<file path="src/rtl/rca_nibble_seq.sv">
// Multi-cycle WIDTH-bit adder built around a single 4-bit ripple-carry adder, one nibble per cycle, LSB first.
// Optional signed-overflow output ovf is enabled by defining RCA_SEQ_OVERFLOW_FLAG_EN.

module rca_4bit (
   input  logic [3:0] x,
   input  logic [3:0] y,
   input  logic       c_in,
   output logic [3:0] s,
   output logic       c_out
);

   logic carry;

   // Bit-serial ripple through the four full adders
   always_comb begin
      carry = c_in;
      s     = '0;
      for (int i = 0; i < 4; i++) begin
         s[i]  = x[i] ^ y[i] ^ carry;
         carry = (x[i] & y[i]) | (carry & (x[i] ^ y[i]));
      end
      c_out = carry;
   end

endmodule

module rca_nibble_seq #(
   parameter int WIDTH = 16
) (
   input  logic             clk,
   input  logic             rst,
   input  logic             in_valid,
   output logic             in_ready,
   input  logic [WIDTH-1:0] a,
   input  logic [WIDTH-1:0] b,
   input  logic             c_in,
   output logic             out_valid,
   input  logic             out_ready,
   output logic [WIDTH-1:0] sum,
   output logic             c_out,
   output logic             busy
`ifdef RCA_SEQ_OVERFLOW_FLAG_EN
   ,
   output logic             ovf
`endif
);

   localparam int NIBBLES = WIDTH / 4;
   localparam int IDXW    = (NIBBLES > 1) ? $clog2(NIBBLES) : 1;
   localparam logic [IDXW-1:0] LAST_IDX = IDXW'(NIBBLES - 1);

   typedef enum logic [1:0] {
      IDLE = 2'd0,
      ADD  = 2'd1,
      DONE = 2'd2
   } state_t;

   state_t            state_q, state_d;
   logic [IDXW-1:0]   idx_q, idx_d;
   logic [WIDTH-1:0]  aReg_q, aReg_d;
   logic [WIDTH-1:0]  bReg_q, bReg_d;
   logic              carry_q, carry_d;
   logic [WIDTH-1:0]  sum_q, sum_d;
   logic              cOut_q, cOut_d;
`ifdef RCA_SEQ_OVERFLOW_FLAG_EN
   logic              ovf_q, ovf_d;
`endif

   logic [3:0] rcaX, rcaY, rcaS;
   logic       rcaCout;

   rca_4bit uRca (
      .x     (rcaX),
      .y     (rcaY),
      .c_in  (carry_q),
      .s     (rcaS),
      .c_out (rcaCout)
   );

   // Nibble select by idx, written as a compare loop to keep index widths exact
   always_comb begin
      rcaX = '0;
      rcaY = '0;
      for (int n = 0; n < NIBBLES; n++) begin
         if (idx_q == IDXW'(n)) begin
            rcaX = aReg_q[4*n +: 4];
            rcaY = bReg_q[4*n +: 4];
         end
      end
   end

   // Next-state and datapath updates; everything holds unless the state says otherwise
   always_comb begin
      state_d = state_q;
      idx_d   = idx_q;
      aReg_d  = aReg_q;
      bReg_d  = bReg_q;
      carry_d = carry_q;
      sum_d   = sum_q;
      cOut_d  = cOut_q;
`ifdef RCA_SEQ_OVERFLOW_FLAG_EN
      ovf_d   = ovf_q;
`endif
      case (state_q)
         IDLE: begin
            if (in_valid) begin
               aReg_d  = a;
               bReg_d  = b;
               carry_d = c_in;
               idx_d   = '0;
               sum_d   = '0;
`ifdef RCA_SEQ_OVERFLOW_FLAG_EN
               ovf_d   = 1'b0;
`endif
               state_d = ADD;
            end
         end
         ADD: begin
            for (int n = 0; n < NIBBLES; n++) begin
               if (idx_q == IDXW'(n)) begin
                  sum_d[4*n +: 4] = rcaS;
               end
            end
            carry_d = rcaCout;
            if (idx_q == LAST_IDX) begin
               cOut_d  = rcaCout;
`ifdef RCA_SEQ_OVERFLOW_FLAG_EN
               ovf_d   = (aReg_q[WIDTH-1] == bReg_q[WIDTH-1]) && (rcaS[3] != aReg_q[WIDTH-1]);
`endif
               state_d = DONE;
            end else begin
               idx_d = idx_q + IDXW'(1);
            end
         end
         DONE: begin
            if (out_ready) begin
               state_d = IDLE;
            end
         end
         default: begin
            state_d = IDLE;
         end
      endcase
   end

   always_ff @(posedge clk) begin
      if (rst) begin
         state_q <= IDLE;
         idx_q   <= '0;
         aReg_q  <= '0;
         bReg_q  <= '0;
         carry_q <= 1'b0;
         sum_q   <= '0;
         cOut_q  <= 1'b0;
`ifdef RCA_SEQ_OVERFLOW_FLAG_EN
         ovf_q   <= 1'b0;
`endif
      end else begin
         state_q <= state_d;
         idx_q   <= idx_d;
         aReg_q  <= aReg_d;
         bReg_q  <= bReg_d;
         carry_q <= carry_d;
         sum_q   <= sum_d;
         cOut_q  <= cOut_d;
`ifdef RCA_SEQ_OVERFLOW_FLAG_EN
         ovf_q   <= ovf_d;
`endif
      end
   end

   assign in_ready  = (state_q == IDLE);
   assign out_valid = (state_q == DONE);
   assign busy      = (state_q == ADD) || (state_q == DONE);
   assign sum       = sum_q;
   assign c_out     = cOut_q;
`ifdef RCA_SEQ_OVERFLOW_FLAG_EN
   assign ovf       = ovf_q;
`endif

endmodule
</file>
<file path="config.mk">
export PLATFORM = ihp-sg13g2
export DESIGN_NAME = rca_nibble_seq
export DESIGN_NICKNAME = d
export VERILOG_FILES = /design/src/rtl/rca_nibble_seq.sv
export SDC_FILE = /design/constraint.sdc
export NUM_CORES = 1
export LEC_CHECK = 0
export ABC_CLOCK_PERIOD_IN_PS = 1300
export CORE_ASPECT_RATIO = 0.9
export CORE_UTILIZATION = 56
export CTS_CLUSTER_SIZE = 6
export DETAILED_ROUTE_END_ITERATION = 12
export DONT_BUFFER_PORTS = 1
export GPL_TIMING_DRIVEN = 1
export PLACE_DENSITY = 0.85
export SLEW_MARGIN = 30
export SYNTH_ARGS = -nofsm -noshare
export SYNTH_HDL_FRONTEND = slang
export SYNTH_SLANG_ARGS = --single-unit
</file>
<file path="constraint.sdc">
create_clock -name clk -period 1.3 [get_ports clk]
set_clock_uncertainty 0.05 [all_clocks]
set_input_delay 0.13 -clock clk [delete_from_list [all_inputs] [get_ports clk]]
set_output_delay 0.13 -clock clk [all_outputs]
set_load 0.005 [all_outputs]
</file>
==> flow_summary.yaml, run 1 <==
global_route:
  globalRoute.totalOverflow: 0
  grt_pass1_wl_um: 15200
  grt_max_degree: 57
  gr-usage-metal2: 0.207
  use_metal4: 0
  busiest_layer: "Metal2"
  antenna_found_initial: 0
  grt_util_all_layers: 0.0794
  use_metal3: 0.120
  grt_pass1_vias: 2381
timing:
  fin_ws_ps: -156
  rsz0062_at_grt: "yes"
  relSlewSlack: 0.665
  clock.fmax_mhz: 687
  hold_violations: 0
  drv_fanout: 1
  slew_viol_final: 0
  min_period_over_period: 1.12
  tightestPinTransition_ps: 839
  setup_violations: 18
  period_minus_slack_ps: 1460
route:
  drc: 0
  wirelength_metal2_um: 5870
  drtAntennaViolNets: 0
  dr_wl_metal4_um: 631
  wl_metal3_um: 4460
  wire_per_inst_um: 24.8
  drt_wl_total_um: 11000
  drt-initial-drc-count: 178
  via_per_inst: 5.91
  dr.pass1.iters: 4
  vias: 2613
synthesis:
  synth_cells: 305
  ys_ff_latch: 54
  avgSynthCellArea_um2: 17.0
  yosysWarningCount: 1
  synth.cell_area_um2: 5180
  ys_types: 30
  ys_seq_area_frac: 0.510
die:
  core_area_um2: 8760
  die_w_um: 136
  io_pins: 57
  rows: 23
  nWellTaps: 0
  die_area_um2: 17200
  initial_core_util: 0.592
  die-height_um: 126
cells_and_area:
  antenna_cells: 0
  fin_util: 0.751
  drive_above_1_share: 0.0656
  design_area_um2: 6580
  nFillCells: 364
  layout.nets: 474
  final_cells: 442
  area_delta_synth_final_pct: 27.0
run_status:
  status: "finished, violations left"
  violations: "fanout limit, setup timing"
hold_path:
  holdCritStartpoint: "rst"
  hp-class: "input port to flop"
  whs_endpoint: "sum[11]"
  whs_path_depth: 2
run:
  cap_violations: 0
worst_setup_path:
  reg2reg_depth: 8
  crit_path_end_kind: "flop"
  crit_path_max_fanout: 5
  crit_type: "flop to flop"
  cp.required_ps: 1330
  rrSetupSlack_ps: -160
  crit_arrival_ps: 1490
  rr_endpoint: "sum[12]"
  critPathLaunchType: "flop"
  r2r-start: "idx_q[0]"
place:
  placedInstanceArea_um2: 5720
  post-dp-hpwl_um: 7750
  io_buffers: 0
  place_inst: 381
  gp_congestion: 0.505
clock_tree:
  clk_pin_slew_ps: 50
  clockBufferDepth: 2
  clk_latency_ps: 240
  cts_tree: "done"
  h-tree-depth: 3
  cts_buffers: 9
  cts.sinks: 54
  root_buffer: "buf_4"
pwr:
  power_density_nw_per_um2: 528
  p_comb_frac: 0.125
  leakage_nw: 179
  ir_drop_uv: 6830
  p_clk_frac: 0.191
  intPower_mw: 2.86
  switching_share: 0.178
  p_seq_frac: 0.683
  total_power_mw: 3.48
  p_switching_mw: 0.618
layer usage:
| metal | vias to the layer above | part of all wire |
|---|---|---|
| Metal5 | - | 0 |
| Metal4 | 0 | 0.058 |
| Metal3 | 113 | 0.41 |
| Metal2 | 1189 | 0.54 |
| Metal1 | 1311 | - |
cell usage after synthesis (all sizes together):
| cell | n | area share |
|---|---|---|
| a22oi | 4 | 0.0084 |
| dfrbpq | 54 | 0.51 |
| buf | 21 | 0.043 |
| nor3 | 4 | 0.0070 |
| mux4 | 8 | 0.059 |
| a221oi | 2 | 0.0056 |
| xnor2 | 4 | 0.011 |
| nand3 | 11 | 0.019 |
| or2 | 2 | 0.0035 |
| nor4 | 2 | 0.0042 |
| and2 | 3 | 0.0053 |
| or4 | 4 | 0.011 |
| nand3b | 10 | 0.025 |
| o21ai | 14 | 0.025 |
| nand4 | 1 | 0.0021 |
| nor2b | 7 | 0.012 |
| nand2b | 7 | 0.012 |
| inv | 6 | 0.0063 |
| tiehi | 1 | 0.0014 |
| nand2 | 78 | 0.11 |
| mux2 | 4 | 0.014 |
| a21o | 5 | 0.012 |
| nor2 | 7 | 0.0098 |
| xor2 | 2 | 0.0056 |
| and3 | 1 | 0.0025 |
| a21oi | 43 | 0.075 |
how the worst max path moves through the flow:
stage / slack, ps / cells past startpoint / start / end
after floorplan: 20 / 7 / idx_q[0] / sum[11]
after global placement: -30 / 6 / idx_q[0] / sum[6]
after detailed placement: -110 / 6 / idx_q[0] / sum[6]
after CTS: -80 / 7 / idx_q[0] / sum[12]
after global routing: -240 / 7 / idx_q[0] / carry_q
final: -160 / 8 / idx_q[0] / sum[12]
logic make-up (layout without fill, tap and decap cells):
family	after synthesis	after routing	synth area share
xor+xnor	6	6	0.0168
simple gates	137	137	0.223
mux	12	12	0.0728
flops	54	54	0.510
buf+inv	27	111	0.0497
other cells	1	54	0.00140
compound gates	68	68	0.126
critical path: stages, from the launching register on:
cell and delay (ps):
dfrbpq_2 260, mux4_1 280, buf_1 110, buf_2 90
xnor2_1 100, xnor2_1 110, buf_2 110, nand3_1 110
a21oi_1 90
state kept, by name (all words and copies together), names as in the netlist:
| name | cells |
|---|---|
| aReg_q | 16 |
| bReg_q | 16 |
| c_out | 1 |
| carry_q | 1 |
| idx_q | 2 |
| state_q | 2 |
| sum | 16 |
final cells by class:
| type | instances | area, µm² | area share |
|---|---|---|---|
| sequential | 54 | 2650 | 0.402 |
| multi-input combinational | 223 | 2290 | 0.348 |
| inverter | 6 | 32.7 | 0.00496 |
| clock inverter | 2 | 10.9 | 0.00165 |
| tie | 54 | 392 | 0.0595 |
| timing repair buffer | 89 | 1040 | 0.158 |
| clock buffer | 14 | 167 | 0.0254 |
metrics by stage:
step / setup slack [ps] / setup TNS (ps) / hold slack [ps]
after global routing: -237 / -3760 / 6.82
final: -156 / -2280 / 18.8
after CTS: -84.8 / -1060 / -101
after global placement: -32.9 / -90.0 / 154
after floorplan: 17.8 / 0 / 186
after detailed placement: -112 / -893 / 155
power groups by stage:
stage          Sequential, mW  Clock, mW  Combinational [mW]
4_1_cts                  2.38      0.675               0.329
2_1_floorplan            2.39          0               0.260
3_3_place_gp             2.41          0               0.306
3_5_place_dp             2.41          0               0.319
6_report                 2.38      0.666               0.436
5_1_grt                  2.38      0.738               0.476
what timing repair did:
action | 4_1_cts | 5_1_grt
hold endpoints to repair | 46 | 46
cloned | 0 | 0
pin swaps | 20 | 6
resized for setup | 6 | 3
endpoints found under the setup margin | 18 | 21
setup buffers | 7 | 2
cells in the final DEF, fill, tap and decap left out, types with 2 or more instances in the layout:
cell / count
buf_2: 11
nor2b_1: 7
nand3b_1: 10
a22oi_1: 4
mux4_1: 8
xor2_1: 2
a21oi_1: 43
and2_1: 2
or2_1: 2
dfrbpq_1: 53
dlygate4sd3_1: 36
a21o_1: 5
a221oi_1: 2
buf_4: 11
nor2_1: 7
tiehi: 54
xnor2_1: 4
nand2_1: 78
inv_1: 8
nand3_1: 11
or4_1: 4
buf_1: 43
mux2_1: 4
nand2b_1: 7
o21ai_1: 14
nor3_1: 3
buf_8: 2
Power figures use the tool's default switching activity.
==> run 2: changes to the inputs <==
--- a/config.mk
+++ b/config.mk
@@ -13,6 +13,7 @@
 export DONT_BUFFER_PORTS = 1
 export GPL_TIMING_DRIVEN = 1
 export PLACE_DENSITY = 0.85
+export REMOVE_ABC_BUFFERS = 1
 export SLEW_MARGIN = 30
 export SYNTH_ARGS = -nofsm -noshare
 export SYNTH_HDL_FRONTEND = slang
==> run 2 against run 1 <==
  * Fmax up 0.52%
  * Combinational power up 2%
  * Sequential share of layout area down 0.13 points
  * Global-route usage up 1.4 points
  * Final cell count up 0.23%
  * Critical path type unchanged
  * Worst hold slack worse by 12 ps
  * Design area up 0.39%
  * Largest cell class unchanged
  * Non-clock buffer count up 6
  * The run ends with setup timing unresolved
==> flow_summary.yaml, run 2 (synthesized netlist as in run 1, its figures left out) <==
run_status:
  status: "finished, violations left"
  violations: "setup timing"
route:
  drc: 0
  drtAntennaViolNets: 0
  vias: 2580
  wire_per_inst_um: 26.1
  drt_wl_total_um: 11600
  via_per_inst: 5.82
  drt-initial-drc-count: 182
  dr.pass1.iters: 4
global_route:
  globalRoute.totalOverflow: 0
  grt_util_all_layers: 0.0933
  antenna_found_initial: 0
  grt_pass1_wl_um: 17500
  grt_pass1_vias: 2650
  grt_max_degree: 44
timing:
  setup_violations: 18
  clock.fmax_mhz: 690
  drv_fanout: 0
  tns_ps: -2040
  relSlewSlack: 0.917
  tightestPinTransition_ps: 207
  hold_violations: 0
  period_minus_slack_ps: 1450
  slew_viol_final: 0
  min_period_over_period: 1.11
  fin_ws_ps: -149
  rsz0062_at_grt: "yes"
  whs_ps: 6.80
worst_setup_path:
  crit_arrival_ps: 1500
  crit_path_max_fanout: 8
  cp.required_ps: 1350
  reg2reg_depth: 9
  rr_endpoint: "carry_q"
  crit_chain: "buf_8 -> mux4_1 -> buf_2 -> a22oi_1 -> a221oi_1 -> buf_2 -> buf_1 -> o21ai_1 -> a221oi_1"
  crit_start: "idx_q[0]"
  rrSetupSlack_ps: -150
  crit_type: "flop to flop"
  critPathBufInv: 4
  r2r-start: "idx_q[0]"
  slowest_stage: "mux4_1"
  crit_end: "carry_q"
  cpPeakStageDelay_ps: 220
  critPathLaunchType: "flop"
  crit_path_end_kind: "flop"
  path_depth: 9
  critPathTopFamily: "compound AO/OA/AOI/OAI gates"
pwr:
  leakage_nw: 177
  p_switching_mw: 0.611
  p_comb_frac: 0.129
  ir_drop_uv: 7060
  switching_share: 0.178
  p_seq_frac: 0.693
  p_clk_frac: 0.178
  intPower_mw: 2.82
  power_density_nw_per_um2: 519
run:
  cap_violations: 0
clock_tree:
  clk_latency_ps: 240
  h-tree-depth: 3
  root_buffer: "buf_4"
  clockBufferDepth: 2
  cts.sinks: 54
  cts_buffers: 9
  cts_tree: "done"
  clk_pin_slew_ps: 50
die:
  die-height_um: 126
  die_area_um2: 17200
  rows: 23
  io_pins: 57
  initial_core_util: 0.592
  die_w_um: 136
  nWellTaps: 0
  core_area_um2: 8760
place:
  place_inst: 381
  dp_slack_ps: -140
  post-dp-hpwl_um: 7660
  gp_congestion: 0.497
  io_buffers: 0
cells_and_area:
  fin_util: 0.754
  layout_commonest_cell: "nand2_1"
  multi_input_area_um2: 2290
  nFillCells: 371
  area_delta_synth_final_pct: 27.5
  final_cell_mix: "nand2_1 (78), tiehi (54), dfrbpq_1 (52)"
  final_cells: 443
  regArea_um2: 2650
  antenna_cells: 0
  drive_above_1_share: 0.0677
  layout.nets: 480
hold_path:
  hp-class: "input port to flop"
  holdCritStartpoint: "rst"
## run 2: cell types whose count changed in the layout (fill, tap and decap cells not counted), sizes merged
cell,delta
dlygate4sd3,+1
## run 2: area by class of cell
class / count / share of cell area
Tie cell: 54 / 0.0593
Inverter: 6 / 0.00494
Sequential cell: 54 / 0.401
Multi-Input combinational cell: 223 / 0.346
Clock buffer: 9 / 0.0198
Clock inverter: 2 / 0.00165
Timing Repair Buffer: 95 / 0.167
## run 2: power by group through the flow
stage | combinational (mW) | clock, mW | sequential, mW
floorplan | 0.218 | 0 | 2.40
global placement | 0.316 | 0 | 2.40
detailed placement | 0.326 | 0 | 2.41
CTS | 0.414 | 0.628 | 2.37
global route | 0.483 | 0.687 | 2.38
finish | 0.443 | 0.609 | 2.38
## run 2: how the worst min path moves through the flow
| stage | to | slack, ps | cells past startpoint |
|---|---|---|---|
| 5_1_grt | sum[9] | 3 | 2 |
| 6_report | sum[7] | 7 | 2 |
| 3_5_place_dp | aReg_q[11] | 150 | 1 |
| 4_1_cts | sum[9] | 1 | 2 |
| 3_3_place_gp | aReg_q[11] | 150 | 1 |
| 2_1_floorplan | aReg_q[0] | 130 | 1 |
## run 2: repair_timing
item                                    in CTS  in global routing
hold buffers                                36                  1
pin swaps                                   15                 10
setup buffers                                5                  3
endpoints found under the setup margin      16                 35
endpoints found under the hold margin       43                  1
gates resized for setup                      3                  8
## run 2: stage by stage
step | cell area [µm²] | power, mW
2_1_floorplan | 5340 | 2.62
3_3_place_gp | 5730 | 2.72
3_5_place_dp | 5730 | 2.73
4_1_cts | 6510 | 3.42
5_1_grt | 6610 | 3.55
6_report | 6610 | 3.43
## run 2: per-layer routing
layer	global-route usage	up-vias	wire (µm)
Metal4	0.0105	0	953
Metal5	0	-	0
Metal1	-	1327	-
Metal2	0.244	1133	6000
Metal3	0.132	120	4610
